--- config.mk ---
export PLATFORM = ihp-sg13g2
export DESIGN_NAME = hazard_forward_unit
export DESIGN_NICKNAME = d
export VERILOG_FILES = /design/src/rtl/hazard_pkg.sv /design/src/rtl/hazard_match.sv /design/src/rtl/hazard_forward_unit.sv
export SDC_FILE = /design/constraint.sdc
export NUM_CORES = 1
export LEC_CHECK = 0
export BUFFER_PORTS_ARGS = -buffer_cell sg13g2_buf_1
export CORE_MARGIN = 24
export CORE_UTILIZATION = 55
export DETAILED_ROUTE_END_ITERATION = 12
export PLACE_DENSITY = 0.8
export SETUP_SLACK_MARGIN = 0.1
export SLEW_MARGIN = 0
export SYNTH_ARGS = -nofsm -noshare
export SYNTH_HDL_FRONTEND = slang
export SYNTH_SLANG_ARGS = --single-unit
--- constraint.sdc ---
create_clock -name clk -period 1.7 [get_ports clk]
set_clock_uncertainty 0.05 [all_clocks]
set_input_delay 0.34 -clock clk [delete_from_list [all_inputs] [get_ports clk]]
set_output_delay 0.34 -clock clk [all_outputs]
set_load 0.05 [all_outputs]
--- src/rtl/hazard_pkg.sv ---
// Shared types and encodings for the hazard/forwarding unit: forward-select
// codes, the zero register, and the per-stage tracking records.
package hazard_pkg;

   localparam logic [1:0] FWD_NONE  = 2'd0;
   localparam logic [1:0] FWD_WB    = 2'd1;
   localparam logic [1:0] FWD_EXMEM = 2'd2;
   localparam logic [4:0] REG_ZERO  = 5'd0;

   // Instruction sitting in EX: memread distinguishes loads for load-use.
   typedef struct packed {
      logic       valid;
      logic [4:0] rd;
      logic       regwrite;
      logic       memread;
   } stage_info_t;

   // MEM only needs write-back identity; its load data is already forwardable.
   typedef struct packed {
      logic       valid;
      logic [4:0] rd;
      logic       regwrite;
   } mem_info_t;

   // Nearest producer wins: EX/MEM result is newer than the WB value.
   function automatic logic [1:0] fwd_sel(input logic ex_hit, input logic mem_hit);
      if (ex_hit)
         return FWD_EXMEM;
      else if (mem_hit)
         return FWD_WB;
      else
         return FWD_NONE;
   endfunction

endpackage

--- src/rtl/hazard_match.sv ---
// One producer/consumer comparison: does the tracked stage write the register
// the ID instruction reads? Register 0 is hardwired and never matches.
module hazard_match
   import hazard_pkg::*;
(
   input  logic       valid,
   input  logic [4:0] rd,
   input  logic       regwrite,
   input  logic [4:0] src,
   input  logic       uses,
   output logic       hit
);

   assign hit = valid & regwrite & (rd != REG_ZERO) & uses & (src == rd);

endmodule

--- src/rtl/hazard_forward_unit.sv ---
// Registered EX operand-forward selects plus load-use / branch-in-ID stall
// control, tracking the instructions currently in EX and MEM.
module hazard_forward_unit
   import hazard_pkg::*;
#(
   parameter int CNT_W = 32
) (
   input  logic             clk,
   input  logic             rst,
   input  logic             id_valid,
   input  logic [4:0]       id_rs,
   input  logic [4:0]       id_rt,
   input  logic             id_uses_rs,
   input  logic             id_uses_rt,
   input  logic             id_is_branch,
   input  logic             id_regwrite,
   input  logic             id_memread,
   input  logic [4:0]       id_rd,
   input  logic             mem_busy,
   output logic [1:0]       forwardOp1,
   output logic [1:0]       forwardOp2,
   output logic             stall,
   output logic             bubble,
   output logic [CNT_W-1:0] stall_count
);

   stage_info_t ex_q;
   mem_info_t   mem_q;
   logic        hit_ex_rs, hit_ex_rt, hit_mem_rs, hit_mem_rt;
   logic        load_use, branch_haz, hazard, advance;

   hazard_match u_ex_rs (
      .valid(ex_q.valid), .rd(ex_q.rd), .regwrite(ex_q.regwrite),
      .src(id_rs), .uses(id_uses_rs), .hit(hit_ex_rs)
   );
   hazard_match u_ex_rt (
      .valid(ex_q.valid), .rd(ex_q.rd), .regwrite(ex_q.regwrite),
      .src(id_rt), .uses(id_uses_rt), .hit(hit_ex_rt)
   );
   hazard_match u_mem_rs (
      .valid(mem_q.valid), .rd(mem_q.rd), .regwrite(mem_q.regwrite),
      .src(id_rs), .uses(id_uses_rs), .hit(hit_mem_rs)
   );
   hazard_match u_mem_rt (
      .valid(mem_q.valid), .rd(mem_q.rd), .regwrite(mem_q.regwrite),
      .src(id_rt), .uses(id_uses_rt), .hit(hit_mem_rt)
   );

   // Branches compare register-file values in ID, so any in-flight producer
   // must drain; ALU consumers only wait on a load still in EX.
   assign load_use   = id_valid & ~id_is_branch & ex_q.memread & (hit_ex_rs | hit_ex_rt);
   assign branch_haz = id_valid & id_is_branch &
                       (hit_ex_rs | hit_ex_rt | hit_mem_rs | hit_mem_rt);
   assign hazard     = load_use | branch_haz;
   assign stall      = mem_busy | hazard;
   assign bubble     = hazard & ~mem_busy;
   assign advance    = ~mem_busy;

   always_ff @(posedge clk) begin
      if (rst) begin
         ex_q       <= '0;
         mem_q      <= '0;
         forwardOp1 <= FWD_NONE;
         forwardOp2 <= FWD_NONE;
      end else if (advance) begin
         mem_q <= '{valid: ex_q.valid, rd: ex_q.rd, regwrite: ex_q.regwrite};
         if (bubble)
            ex_q <= '0;
         else
            ex_q <= '{valid: id_valid, rd: id_rd, regwrite: id_regwrite, memread: id_memread};
         if (bubble || !id_valid) begin
            forwardOp1 <= FWD_NONE;
            forwardOp2 <= FWD_NONE;
         end else begin
            forwardOp1 <= fwd_sel(hit_ex_rs, hit_mem_rs);
            forwardOp2 <= fwd_sel(hit_ex_rt, hit_mem_rt);
         end
      end
   end

   always_ff @(posedge clk) begin
      if (rst)
         stall_count <= '0;
      else if (stall && stall_count != {CNT_W{1'b1}})
         stall_count <= stall_count + CNT_W'(1);
   end

endmodule

# Word level (Yosys, flattened, before mapping)

Cells that the tools add are included.

Bits of input ports: 24
Memories kept: 0
Bits in writable memories: 0
Register bits: 51
Bits in read-only memories: 0
Output and inout port bits: 38
Latch bits: 0
Word-level logic and storage cells: 53

Equality and inequality tests: 5
Add/sub/neg operators: 1
Magnitude comparators: 0
Multipliers: 0
Divide/modulo/power cells: 0
Bitwise gates (word level): 25
Shift operators: 0
Muxes and demuxes: 7
Reductions and logical operators: 5

Operators by type and width:

| cell                                                            | count |
|---|---|
| 32-bit by 1-bit adder with 32-bit output, second input constant | 1 |
| 32-bit != test, second input constant                           | 1 |
| 5-bit equality test                                             | 4 |
| 1-bit AND                                                       | 18 |
| 5-bit nonzero test                                              | 2 |
| 2-bit 2-to-1 mux                                                | 4 |
| 8-bit 2-to-1 mux                                                | 1 |
| 1-bit bitwise OR                                                | 5 |
| 1-bit 2-to-1 mux                                                | 2 |
| 1-bit inverter                                                  | 2 |
| 1-bit logical AND                                               | 1 |
| 1-bit logical NOT                                               | 1 |
| 1-bit logical OR                                                | 1 |

# Longest topological paths before layout

Gate-level depths: netlist of run 1.

Depth in word-level cells: 12
Mapped depth: 10
Depth with buffers taken out: 8

# Cells and area by module

Synthesis of run 1 repeated with hierarchy kept, for this count alone.

Cell total of the unflattened synthesis: 343
Area total of the unflattened synthesis: 5486.3 µm²

Modules (own cells, without submodules):

| module              | cells each | sequential area each (µm²) | instances | area each (µm²) |
|---|---|---|---|---|
| hazard_forward_unit | 299        | 2498.4                     | 1         | 4927.5 |
| hazard_match        | 11         | 0.0                        | 4         | 139.7 |

# Least setup slack after synthesis of run 1

Ideal clock, no wire load.

Path kind: input-to-output
Start point: in id_rt[0]
End point: out bubble
Slack: 0.087 ns
Buffers on the path: 0
Stages on the path: 6
Required time: 1.310 ns
Arrival: 1.223 ns
Cells stage by stage: xor2_1 nor4_1 nand3_1 a21oi_2 nor2_1 nor2_1

Word-level cells in the longest chain between the ends: 8
Elaborated cells between the ends (all ways): 11
Those cells by class: eq/ne: 2; bitwise: 9

RTL lines:

| what                          | line                                                 | source |
|---|---|---|
| start: declaration            | hazard_forward_unit.sv:12                            | `input logic [4:0] id_rt,` |
| 5-bit equality test           | hazard_match.sv:14                                   | `assign hit = valid & regwrite & (rd != REG_ZERO) & uses & (src == rd);` |
| 1-bit AND                     | hazard_match.sv:14                                   |  |
| 1-bit bitwise OR              | hazard_forward_unit.sv:51, hazard_forward_unit.sv:53 |  |
| 1-bit bitwise OR (2 in a row) | hazard_forward_unit.sv:53                            | `(hit_ex_rs \| hit_ex_rt \| hit_mem_rs \| hit_mem_rt);` |
| 1-bit AND                     | hazard_forward_unit.sv:52                            | `assign branch_haz = id_valid & id_is_branch &` |
| 1-bit bitwise OR (*)          | hazard_forward_unit.sv:54                            | `assign hazard = load_use \| branch_haz;` |
| 1-bit AND (*)                 | hazard_forward_unit.sv:56                            | `assign bubble = hazard & ~mem_busy;` |
| end: declaration              | hazard_forward_unit.sv:23                            | `output logic bubble,` |

Mark *: on every way between the ends. The rest lies on a longest branch, timed or not.

# Worst setup path in the final report of run 1

Start point: reg mem_q[2] in the netlist's numbering
End point: reg stall_count[29]

Word-level cells in the longest chain between the ends: 10
Elaborated cells between the ends (all ways): 14
Those cells by class: eq/ne: 2; bitwise: 10; reduce/logical: 2

RTL lines:

| what                     | line                      | source |
|---|---|---|
| start: declaration       | hazard_forward_unit.sv:28 | `mem_info_t mem_q;` |
| start signal: assignment | hazard_forward_unit.sv:66 | `mem_q <= '{valid: ex_q.valid, rd: ex_q.rd, regwrite: ex_q.regwrite};` |
| 5-bit nonzero test       | hazard_match.sv:14        |  |
| 1-bit AND (3 in a row)   | hazard_match.sv:14        |  |
| 1-bit bitwise OR         | hazard_forward_unit.sv:53 |  |
| 1-bit bitwise OR (*)     | hazard_forward_unit.sv:53 |  |
| 1-bit AND (*)            | hazard_forward_unit.sv:52 |  |
| 1-bit bitwise OR (*)     | hazard_forward_unit.sv:54 |  |
| 1-bit bitwise OR (*)     | hazard_forward_unit.sv:55 | `assign stall = mem_busy \| hazard;` |
| 1-bit logical AND (*)    | hazard_forward_unit.sv:84 | `else if (stall && stall_count != {CNT_W{1'b1}})` |
| end signal: assignment   | hazard_forward_unit.sv:85 | `stall_count <= stall_count + CNT_W'(1);` |
| end: declaration         | hazard_forward_unit.sv:24 | `output logic [CNT_W-1:0] stall_count` |

Marked as above.
A chain may end at the register's enable or synchronous reset.

==> impl_metrics.ini, run 1 <==
[finish]
final_cells = 539
diodes = 0
stdcell_area_sq_um = 7492
syn_to_final_growth_pct = 40.35
final_util = 0.8057
drive_above_1_share = 0.1484
num-nets-final = 558

[grt]
grt_first_pass_wirelength_um = 19270
grt_max_degree = 9
antenna_found_initial = 0
grt_usage = 0.07800
grt_pass1_vias = 2918
overflow = 0

[run]
maxCapViolations = 0

[place]
portBuffers = 61
place_congestion = 0.5031
dp_cells = 473
dp_slack_ps = -102.2
dp_hpwl_um = 9066
placed_area_sq_um = 6436

[worst_setup_path]
critPathRequiredTime_ps = 1770
crit_end = stall_count[29]
r2r-end = stall_count[29]
worstPathMaxFanout = 6
start_kind = flip-flop
max_stage_delay_ps = 210
rrSetupSlack_ps = -110
crit_chain = xor2_1 -> nor4_2 -> buf_1 -> a22oi_1 -> o21ai_1 -> nor2_2 -> buf_1 -> buf_2 -> buf_8 -> buf_8 -> nor4_2 -> mux2_1
cp_slowest_cell = dfrbpq_2
worstPathArrival_ps = 1880
crit_type = reg -> reg
ff2ff_path_depth = 12
crit_path_start = mem_q[2]
endpoint_kind = flip-flop
worstReg2RegStart = mem_q[2]

[timing]
finalMaxSlewViolations = 0
min_period_ps = 1807
hold_violations = 0
drv_fanout = 0
rsz0062_at_grt = yes
worst_pin_slew_ps = 240.3
whs_ps = 237.3
fmax_mhz = 553.4
maxSlewHeadroom = 0.9042
layout_setup_ws_ps = -107.1
fin_crit_sh = 1.063
setup_viol = 41

[routing]
wl_metal4_um = 1271
ant_nets = 0
via_count = 3239
drc = 0
routed_wl_um = 14110
wl_metal2_um = 7472
drtIter0Drc = 345
firstDrtPassIters = 4
viasPerCell = 6.009
route.metal3.wl_um = 5316
wl_per_cell_um = 26.18

[synthesis]
ys_top_cells_by_area = dfrbpq_1, a21oi_1, o21ai_1
avgSynthCellArea_sq_um = 15.89
ys_seq_elements = 51
synth_top_area_share = 0.4681
synthDistinctLibCells = 33
synth_seq_area_share = 0.4681
ys_warn_count = 1
synthCells = 336
netlist_area_sq_um = 5338
yosysTopAreaCell = dfrbpq_1

[die]
ioPinCount = 62
dieWidth_um = 146.5
num_rows = 25
initial_core_util = 0.5740
taps = 0
die_area_sq_um = 21470
coreArea_sq_um = 9299
die_y_um = 146.5

[outcome]
violations = setup timing
outcome = complete, but fails checks

[clock_tree]
cts_root_buffer = buf_4
numCtsBuffers = 9
cts_tree = built
clk_pin_slew_ps = 50
cts_sinks = 51
cts_htree_levels = 3
clockBufferDepth = 2
insertion_delay_ps = 230
ctsHoldBuffers = 0

[pwr]
peakVddDrop_uv = 4634
p_per_area_nw_per_um2 = 317.3
leakagePower_nw = 166.2

[min_path]
hold_path_class = reg -> reg
min-delay-start = forwardOp2[0]
[worst min path at each step]
stage          cells past startpoint  slack [ps]             to
3_5_place_dp                       2         230  forwardOp2[0]
3_3_place_gp                       2         220  forwardOp2[1]
6_report                           2         240  forwardOp2[0]
5_1_grt                            3         230        ex_q[5]
2_1_floorplan                      2         230       mem_q[0]
4_1_cts                            3         230        ex_q[4]
[Yosys cell counts (all sizes together)]
library cell	number
nor2	32
nor4	11
a21oi	28
xnor2	4
buf	18
nand3b	2
and2	8
mux2	12
or4	3
nor3	13
and3	2
nand2	29
nand3	16
xor2	16
nand4	12
or3	15
tiehi	1
inv	10
or2	2
a22oi	9
nand2b	1
and4	2
nor2b	13
o21ai	26
dfrbpq	51
[stage by stage]
stage               TNS (ps)  total power, W
floorplan                  0        0.001763
global placement      -268.3        0.001821
detailed placement     -2355        0.001827
CTS                        0        0.002320
global route           -7168        0.002449
finish                 -2340        0.002377
[area by class of cell]
type / instances / area, sq um
clock buffers: 11 / 145.2
clock inverters: 5 / 27.22
fillers: 348 / 1807
inverters: 10 / 56.25
multi-input cells: 256 / 2827
flip-flops and latches: 51 / 2524
tie cells: 51 / 370.1
repair buffers: 155 / 1542
[critical path, delay by kind of cell, from the launching register on]
family | cells | cell delay (ps)
xor gates and xnor gates | 1 | 120
and+or+nand+nor | 3 | 410
DFF | 1 | 210
AOI/OAI and AO/OA | 2 | 270
buffers and inverters | 5 | 450
muxes | 1 | 190
[cells by family after synthesis]
kind of cell | count (synthesis) | share of synthesized area
compound gates | 63 | 0.1111
xor+xnor | 20 | 0.05439
buf+inv | 28 | 0.03875
flops | 51 | 0.4681
mux | 12 | 0.04079
other cells | 1 | 0.001360
simple gates | 161 | 0.2855
[placed cells by master, fill, tap and decap left out, types with 4 or more instances in the layout]
master    count
dfrbpq_2     14
o21ai_1      26
mux2_1       12
nor4_2        9
nor2b_1      12
nor3_1        4
xnor2_1       4
inv_1        14
dfrbpq_1     37
nand4_1      12
nor3_2        9
buf_8        11
xor2_1       16
buf_4        10
and2_1        8
nor2_2        6
buf_1       138
tiehi        51
nand3_1      16
a22oi_1       9
or3_1        15
a21oi_1      19
nor2_1       26
a21oi_2       9
nand2_1      28
buf_16        6
[sequential cells by signal (all words and copies together) (netlist names)]
signal       flops
forwardOp1       2
stall_count     32
forwardOp2       2
mem_q            7
ex_q             8
[power by group]
part / total [W] / switching [W] / internal, W
combinational: 0.000227 / 0.000120 / 0.000106
clock: 0.000495 / 0.000277 / 0.000218
sequential: 0.00166 / 0.0000144 / 0.00164
total: 0.00238 / 0.000412 / 0.00196
[routing by layer]
layer,part of all wire,GRT usage,up-vias
Metal1,-,-,1582
Metal2,0.53,0.2163,1477
Metal3,0.38,0.1062,176
Metal4,0.090,0.002974,4
Metal5,0.0035,0,-
[what timing repair did]
action / 4_1_cts / 5_1_grt
pin swaps: 13 / 44
setup endpoints to repair: 29 / 45
cloned: 0 / 0
setup buffers: 27 / 23
gates resized for setup: 12 / 53
Note: power is estimated with default switching activity, not from simulation.
==> run 2: changes to the inputs <==
--- a/config.mk
+++ b/config.mk
@@ -6,6 +6,7 @@
 export NUM_CORES = 1
 export LEC_CHECK = 0
 export BUFFER_PORTS_ARGS = -buffer_cell sg13g2_buf_1
+export CORE_ASPECT_RATIO = 0.8
 export CORE_MARGIN = 24
 export CORE_UTILIZATION = 55
 export DETAILED_ROUTE_END_ITERATION = 12
==> constraint.sdc (replaced) <==
create_clock -name clk -period 1.7 [get_ports clk]
set_clock_uncertainty 0.05 [all_clocks]
set_input_delay 0.255 -clock clk [delete_from_list [all_inputs] [get_ports clk]]
set_output_delay 0.255 -clock clk [all_outputs]
set_load 0.05 [all_outputs]
==> run 2 against run 1 <==
Compared with the run above: the flow still finishes with violations (setup timing); flip-flop and latch count is the same; setup slack worse by 150 ps; sequential power is essentially flat; core utilization grew 2.4 points; non-clock buffer count rose by 4; via count down 0.31%; final area rose by 1.2%; die area increased by 0.28%; final cell count up 0.74%; largest cell class unchanged.
==> impl_metrics.ini, run 2 (synthesis results as in run 1) <==
[worst_setup_path]
start_kind = flip-flop
endpoint_kind = flip-flop
worstReg2RegStart = mem_q[1]
worstPathArrival_ps = 2000
worstPathMaxFanout = 3
crit_type = reg -> reg
crit_path_start = mem_q[1]
critPathRequiredTime_ps = 1740
r2r-end = forwardOp2[0]
rrSetupSlack_ps = -260
ff2ff_path_depth = 18

[finish]
multi_input_area_sq_um = 2843
syn_to_final_growth_pct = 42.08
top_regs = stall_count x32, ex_q x8, mem_q x7
seq_area_sq_um = 2535
diodes = 0
regMostFlops = stall_count
final_cells = 543
largest_reg_flops = 32
drive_above_1_share = 0.1842
final_cell_mix = buf_1, tiehi, dfrbpq_1
num-nets-final = 562
final_common_cell = buf_1
fill_cells = 336

[clock_tree]
cts_tree = built
cts_htree_levels = 3
numCtsBuffers = 9
clk_pin_slew_ps = 60
cts_root_buffer = buf_4
ctsHoldBuffers = 0
clockBufferDepth = 2
insertion_delay_ps = 240
cts_sinks = 51

[routing]
via_count = 3229
drc = 0
routed_wl_um = 14480
wl_per_cell_um = 26.66
viasPerCell = 5.947
drtIter0Drc = 225
ant_nets = 0
firstDrtPassIters = 4

[pwr]
peakVddDrop_uv = 4121
p_sw_frac = 0.1754
leakagePower_nw = 153.7
power.total_w = 0.002389
seqPwrFrac = 0.694
p_int_w = 0.001969
p_comb_frac = 0.098
clockPowerShare = 0.208
p_sw_w = 0.0004191
p_per_area_nw_per_um2 = 314.9

[die]
ioPinCount = 62
initial_core_util = 0.5840
dieWidth_um = 158.1
die_y_um = 136.1
die_area_sq_um = 21530
taps = 0
coreArea_sq_um = 9141
num_rows = 22

[grt]
antenna_found_initial = 0
grt_first_pass_wirelength_um = 19720
grt_max_degree = 9
grt_pass1_vias = 2908
grt_usage = 0.08248
overflow = 0

[outcome]
outcome = complete, but fails checks
violations = setup timing

[timing]
rsz0062_at_grt = yes
tns_ps = -1103
worst_pin_slew_ps = 286.0
fin_crit_sh = 1.151
hold_violations = 0
drv_fanout = 0
fmax_mhz = 510.9
maxSlewHeadroom = 0.8860
layout_setup_ws_ps = -257.2
setup_viol = 21
finalMaxSlewViolations = 0
min_period_ps = 1957

[place]
dp_cells = 464
portBuffers = 61
dp_hpwl_um = 9035
place_congestion = 0.5025

[min_path]
holdPathEnd = ex_q[4]
hold_path_class = in -> reg
min-delay-start = id_rd[2]
whs_path_depth = 3

[run]
maxCapViolations = 0
run 2: worst max path at each step:
stage	end	slack, ps
global route	forwardOp2[0]	-310
finish	forwardOp2[0]	-260
global placement	stall_count[12]	20
CTS	forwardOp2[0]	60
detailed placement	stall_count[10]	-40
floorplan	stall_count[26]	100
run 2: final cells by class:
class	count	share of cell area
multi-input combinational	256	0.3749
sequential	51	0.3342
timing repair buffer	159	0.2105
tie	51	0.04880
clock buffer	11	0.01914
inverter	10	0.008852
clock inverter	5	0.003589
run 2: repair_timing:
action,in CTS,in global routing
setup buffers,33,30
gates cloned,0,0
setup endpoints to repair,15,45
hold endpoints to repair,0,0
pin swaps,14,41
resized for setup,24,73
run 2: critical path, cell delays in order, from the launching register on:
cell and delay (ps):
dfrbpq_2 210, xor2_1 130, nor4_2 160, buf_1 110
buf_1 70, buf_1 70, buf_1 60, buf_1 60
buf_1 80, buf_1 80, buf_2 80, buf_2 70
buf_2 70, buf_2 60, buf_2 70, buf_2 70
and2_1 80, o21ai_1 80, o21ai_1 140
run 2: through the flow:
| step | util | area (sq um) | hold WS [ps] | worst slack, ps |
|---|---|---|---|---|
| after floorplan | - | 5710 | 228.8 | 100.8 |
| after global placement | 0.6896 | 6303 | 223.8 | 18.72 |
| after detailed placement | 0.6896 | 6303 | 228.7 | -43.66 |
| after CTS | 0.7479 | 6837 | 137.1 | 62.27 |
| after global routing | 0.8297 | 7584 | 116.6 | -308.6 |
| final | 0.8297 | 7584 | 147.4 | -257.2 |
run 2: metal layers:
layer,up-vias,track usage,wire length (um),part of all wire
Metal5,-,0,0,0
Metal4,0,0.003240,1044,0.072
Metal3,156,0.1271,6077,0.42
Metal2,1484,0.2095,7354,0.51
Metal1,1589,-,-,-
run 2: power groups by stage:
stage               clock, W  combinational [W]  sequential (W)
floorplan                  0          0.0000848         0.00168
global placement           0           0.000134         0.00168
detailed placement         0           0.000139         0.00168
CTS                 0.000503           0.000157         0.00166
global route        0.000553           0.000250         0.00166
finish              0.000497           0.000235         0.00166
==> run 3: changes to the inputs <==
==> constraint.sdc (replaced) <==
create_clock -name clk -period 1.7 [get_ports clk]
set_clock_uncertainty 0.05 [all_clocks]
set_input_delay 0.085 -clock clk [delete_from_list [all_inputs] [get_ports clk]]
set_output_delay 0.085 -clock clk [all_outputs]
set_load 0.05 [all_outputs]
==> run 3 against run 2 <==
Compared with the run above: the flow still finishes with violations (setup timing); final cell count is 1.5% lower; sequential share of layout area is 0.32 points lower; die area stayed put; wire length is 0.79% higher; total power is 0.13% lower; final area is 0.81% higher; via count is 3.4% higher; worst hold slack worse by 74 ps; sequential power hardly changed; critical path depth is 7 lower; critical path type unchanged; critical endpoint is now stall_count[2]; largest cell class unchanged.
==> impl_metrics.ini, run 3 (synthesis results as in run 1) <==
[routing]
firstDrtPassIters = 5
topRoutingLayerUsed = Metal5
wl_metal4_um = 1137
drc = 0
via_count = 3339
drtIter0Drc = 310
route.metal3.wl_um = 6077
routed_wl_um = 14590
wl_metal2_um = 7285
viasPerCell = 6.241
ant_nets = 0
wl_per_cell_um = 27.27

[finish]
final_common_cell = buf_1
fill_cells = 297
drive_above_1_share = 0.1907
final_cell_mix = buf_1, tiehi, dfrbpq_1
num-nets-final = 554
largest_reg_flops = 32
syn_to_final_growth_pct = 43.24
regMostFlops = stall_count
stdcell_area_sq_um = 7646
diodes = 0
top_regs = stall_count x32, ex_q x8, mem_q x7

[timing]
maxSlewHeadroom = 0.8959
whs_ps = 73.39
min_period_ps = 1736
worst_pin_slew_ps = 261.1
layout_setup_ws_ps = -36.42
finalMaxSlewViolations = 0
fmax_mhz = 575.9
fin_crit_sh = 1.021
hold_violations = 0
setup_viol = 4
drv_fanout = 0
rsz0062_at_grt = yes

[grt]
overflow = 0
antenna_found_initial = 0
grt_first_pass_wirelength_um = 18620
grt_pass1_vias = 2977
grt_usage = 0.07729
grt_max_degree = 9

[worst_setup_path]
max_stage_delay_ps = 230
worstPathArrival_ps = 1800
cp_num_buf_inv = 4
crit_family = compound AO/OA/AOI/OAI gates
critPathRequiredTime_ps = 1760
endpoint_kind = flip-flop
worstPathMaxFanout = 6
start_kind = flip-flop
crit_chain = or4_1 -> o21ai_1 -> buf_1 -> or2_1 -> a21oi_2 -> buf_1 -> o21ai_1 -> buf_2 -> buf_1 -> o21ai_1 -> a21oi_1
crit_type = reg -> reg
cp_slowest_cell = o21ai_1

[outcome]
violations = setup timing
outcome = complete, but fails checks

[die]
die_y_um = 136.1
ioPinCount = 62
initial_core_util = 0.5840
taps = 0
dieWidth_um = 158.1
coreArea_sq_um = 9141
num_rows = 22
die_area_sq_um = 21530

[clock_tree]
insertion_delay_ps = 240
cts_sinks = 51
cts_root_buffer = buf_4
cts_htree_levels = 3
clk_pin_slew_ps = 50
numCtsBuffers = 9
cts_tree = built
clockBufferDepth = 2

[place]
portBuffers = 61
place_congestion = 0.5065
placed_area_sq_um = 6285
dp_hpwl_um = 9021

[pwr]
p_per_area_nw_per_um2 = 312.0
leakagePower_nw = 158.4
peakVddDrop_uv = 2943

[run]
maxCapViolations = 0

[min_path]
hold_path_class = in -> reg
-- run 3: per-stage QoR --
step	TNS, ps	instances	utilization	power, W	setup WS (ps)
after global placement	0	464	0.6876	0.001810	129.3
after floorplan	0	386	-	0.001763	100.8
final	-93.51	535	0.8364	0.002385	-36.42
after detailed placement	0	464	0.6876	0.001815	27.63
after CTS	0	509	0.7443	0.002310	87.54
after global routing	-1503	535	0.8364	0.002454	-146.8
-- run 3: path summary, 6_finish.rpt --
check,start,end,slack [ps],depth (start not counted)
worst max-delay path,ex_q[3],stall_count[2],-40,11
worst min-delay path,mem_busy,ex_q[0],70,3
worst max register to register,ex_q[3],stall_count[2],-40,11
worst min register to register,forwardOp2[0],forwardOp2[0],240,2
-- run 3: what timing repair did --
action | CTS | global route
pin swaps | 9 | 34
setup buffers | 21 | 26
hold endpoints to repair | 8 | 0
hold buffers | 8 | 0
setup endpoints to repair | 19 | 45
gates resized for setup | 13 | 93
-- run 3: power by group --
part	switching (W)	internal, W
clock network	0.000272	0.000217
logic	0.000121	0.000119
registers	0.0000142	0.00164
total	0.000406	0.00198
-- run 3: routing by layer --
| layer | GRT usage | vias to the layer above |
|---|---|---|
| Metal1 | - | 1571 |
| Metal2 | 0.1892 | 1528 |
| Metal3 | 0.1250 | 230 |
| Metal4 | 0.002592 | 10 |
| Metal5 | 0 | - |
-- run 3: cell type report --
cell class	count	area, sq um	area share
clock buffer	11	145.2	0.01898
clock inverter	5	27.22	0.003560
inverter	10	67.13	0.008780
multi-input combinational	256	2812	0.3678
sequential	51	2531	0.3310
tie	51	370.1	0.04841
timing repair buffer	151	1693	0.2214
-- run 3: tightest hold or removal path: cells and delay by family --
kind                   cells  cell delay (ps)
and+or+nand+nor            1               30
AOI/OAI and AO/OA          1              100
buffers and inverters      1              110
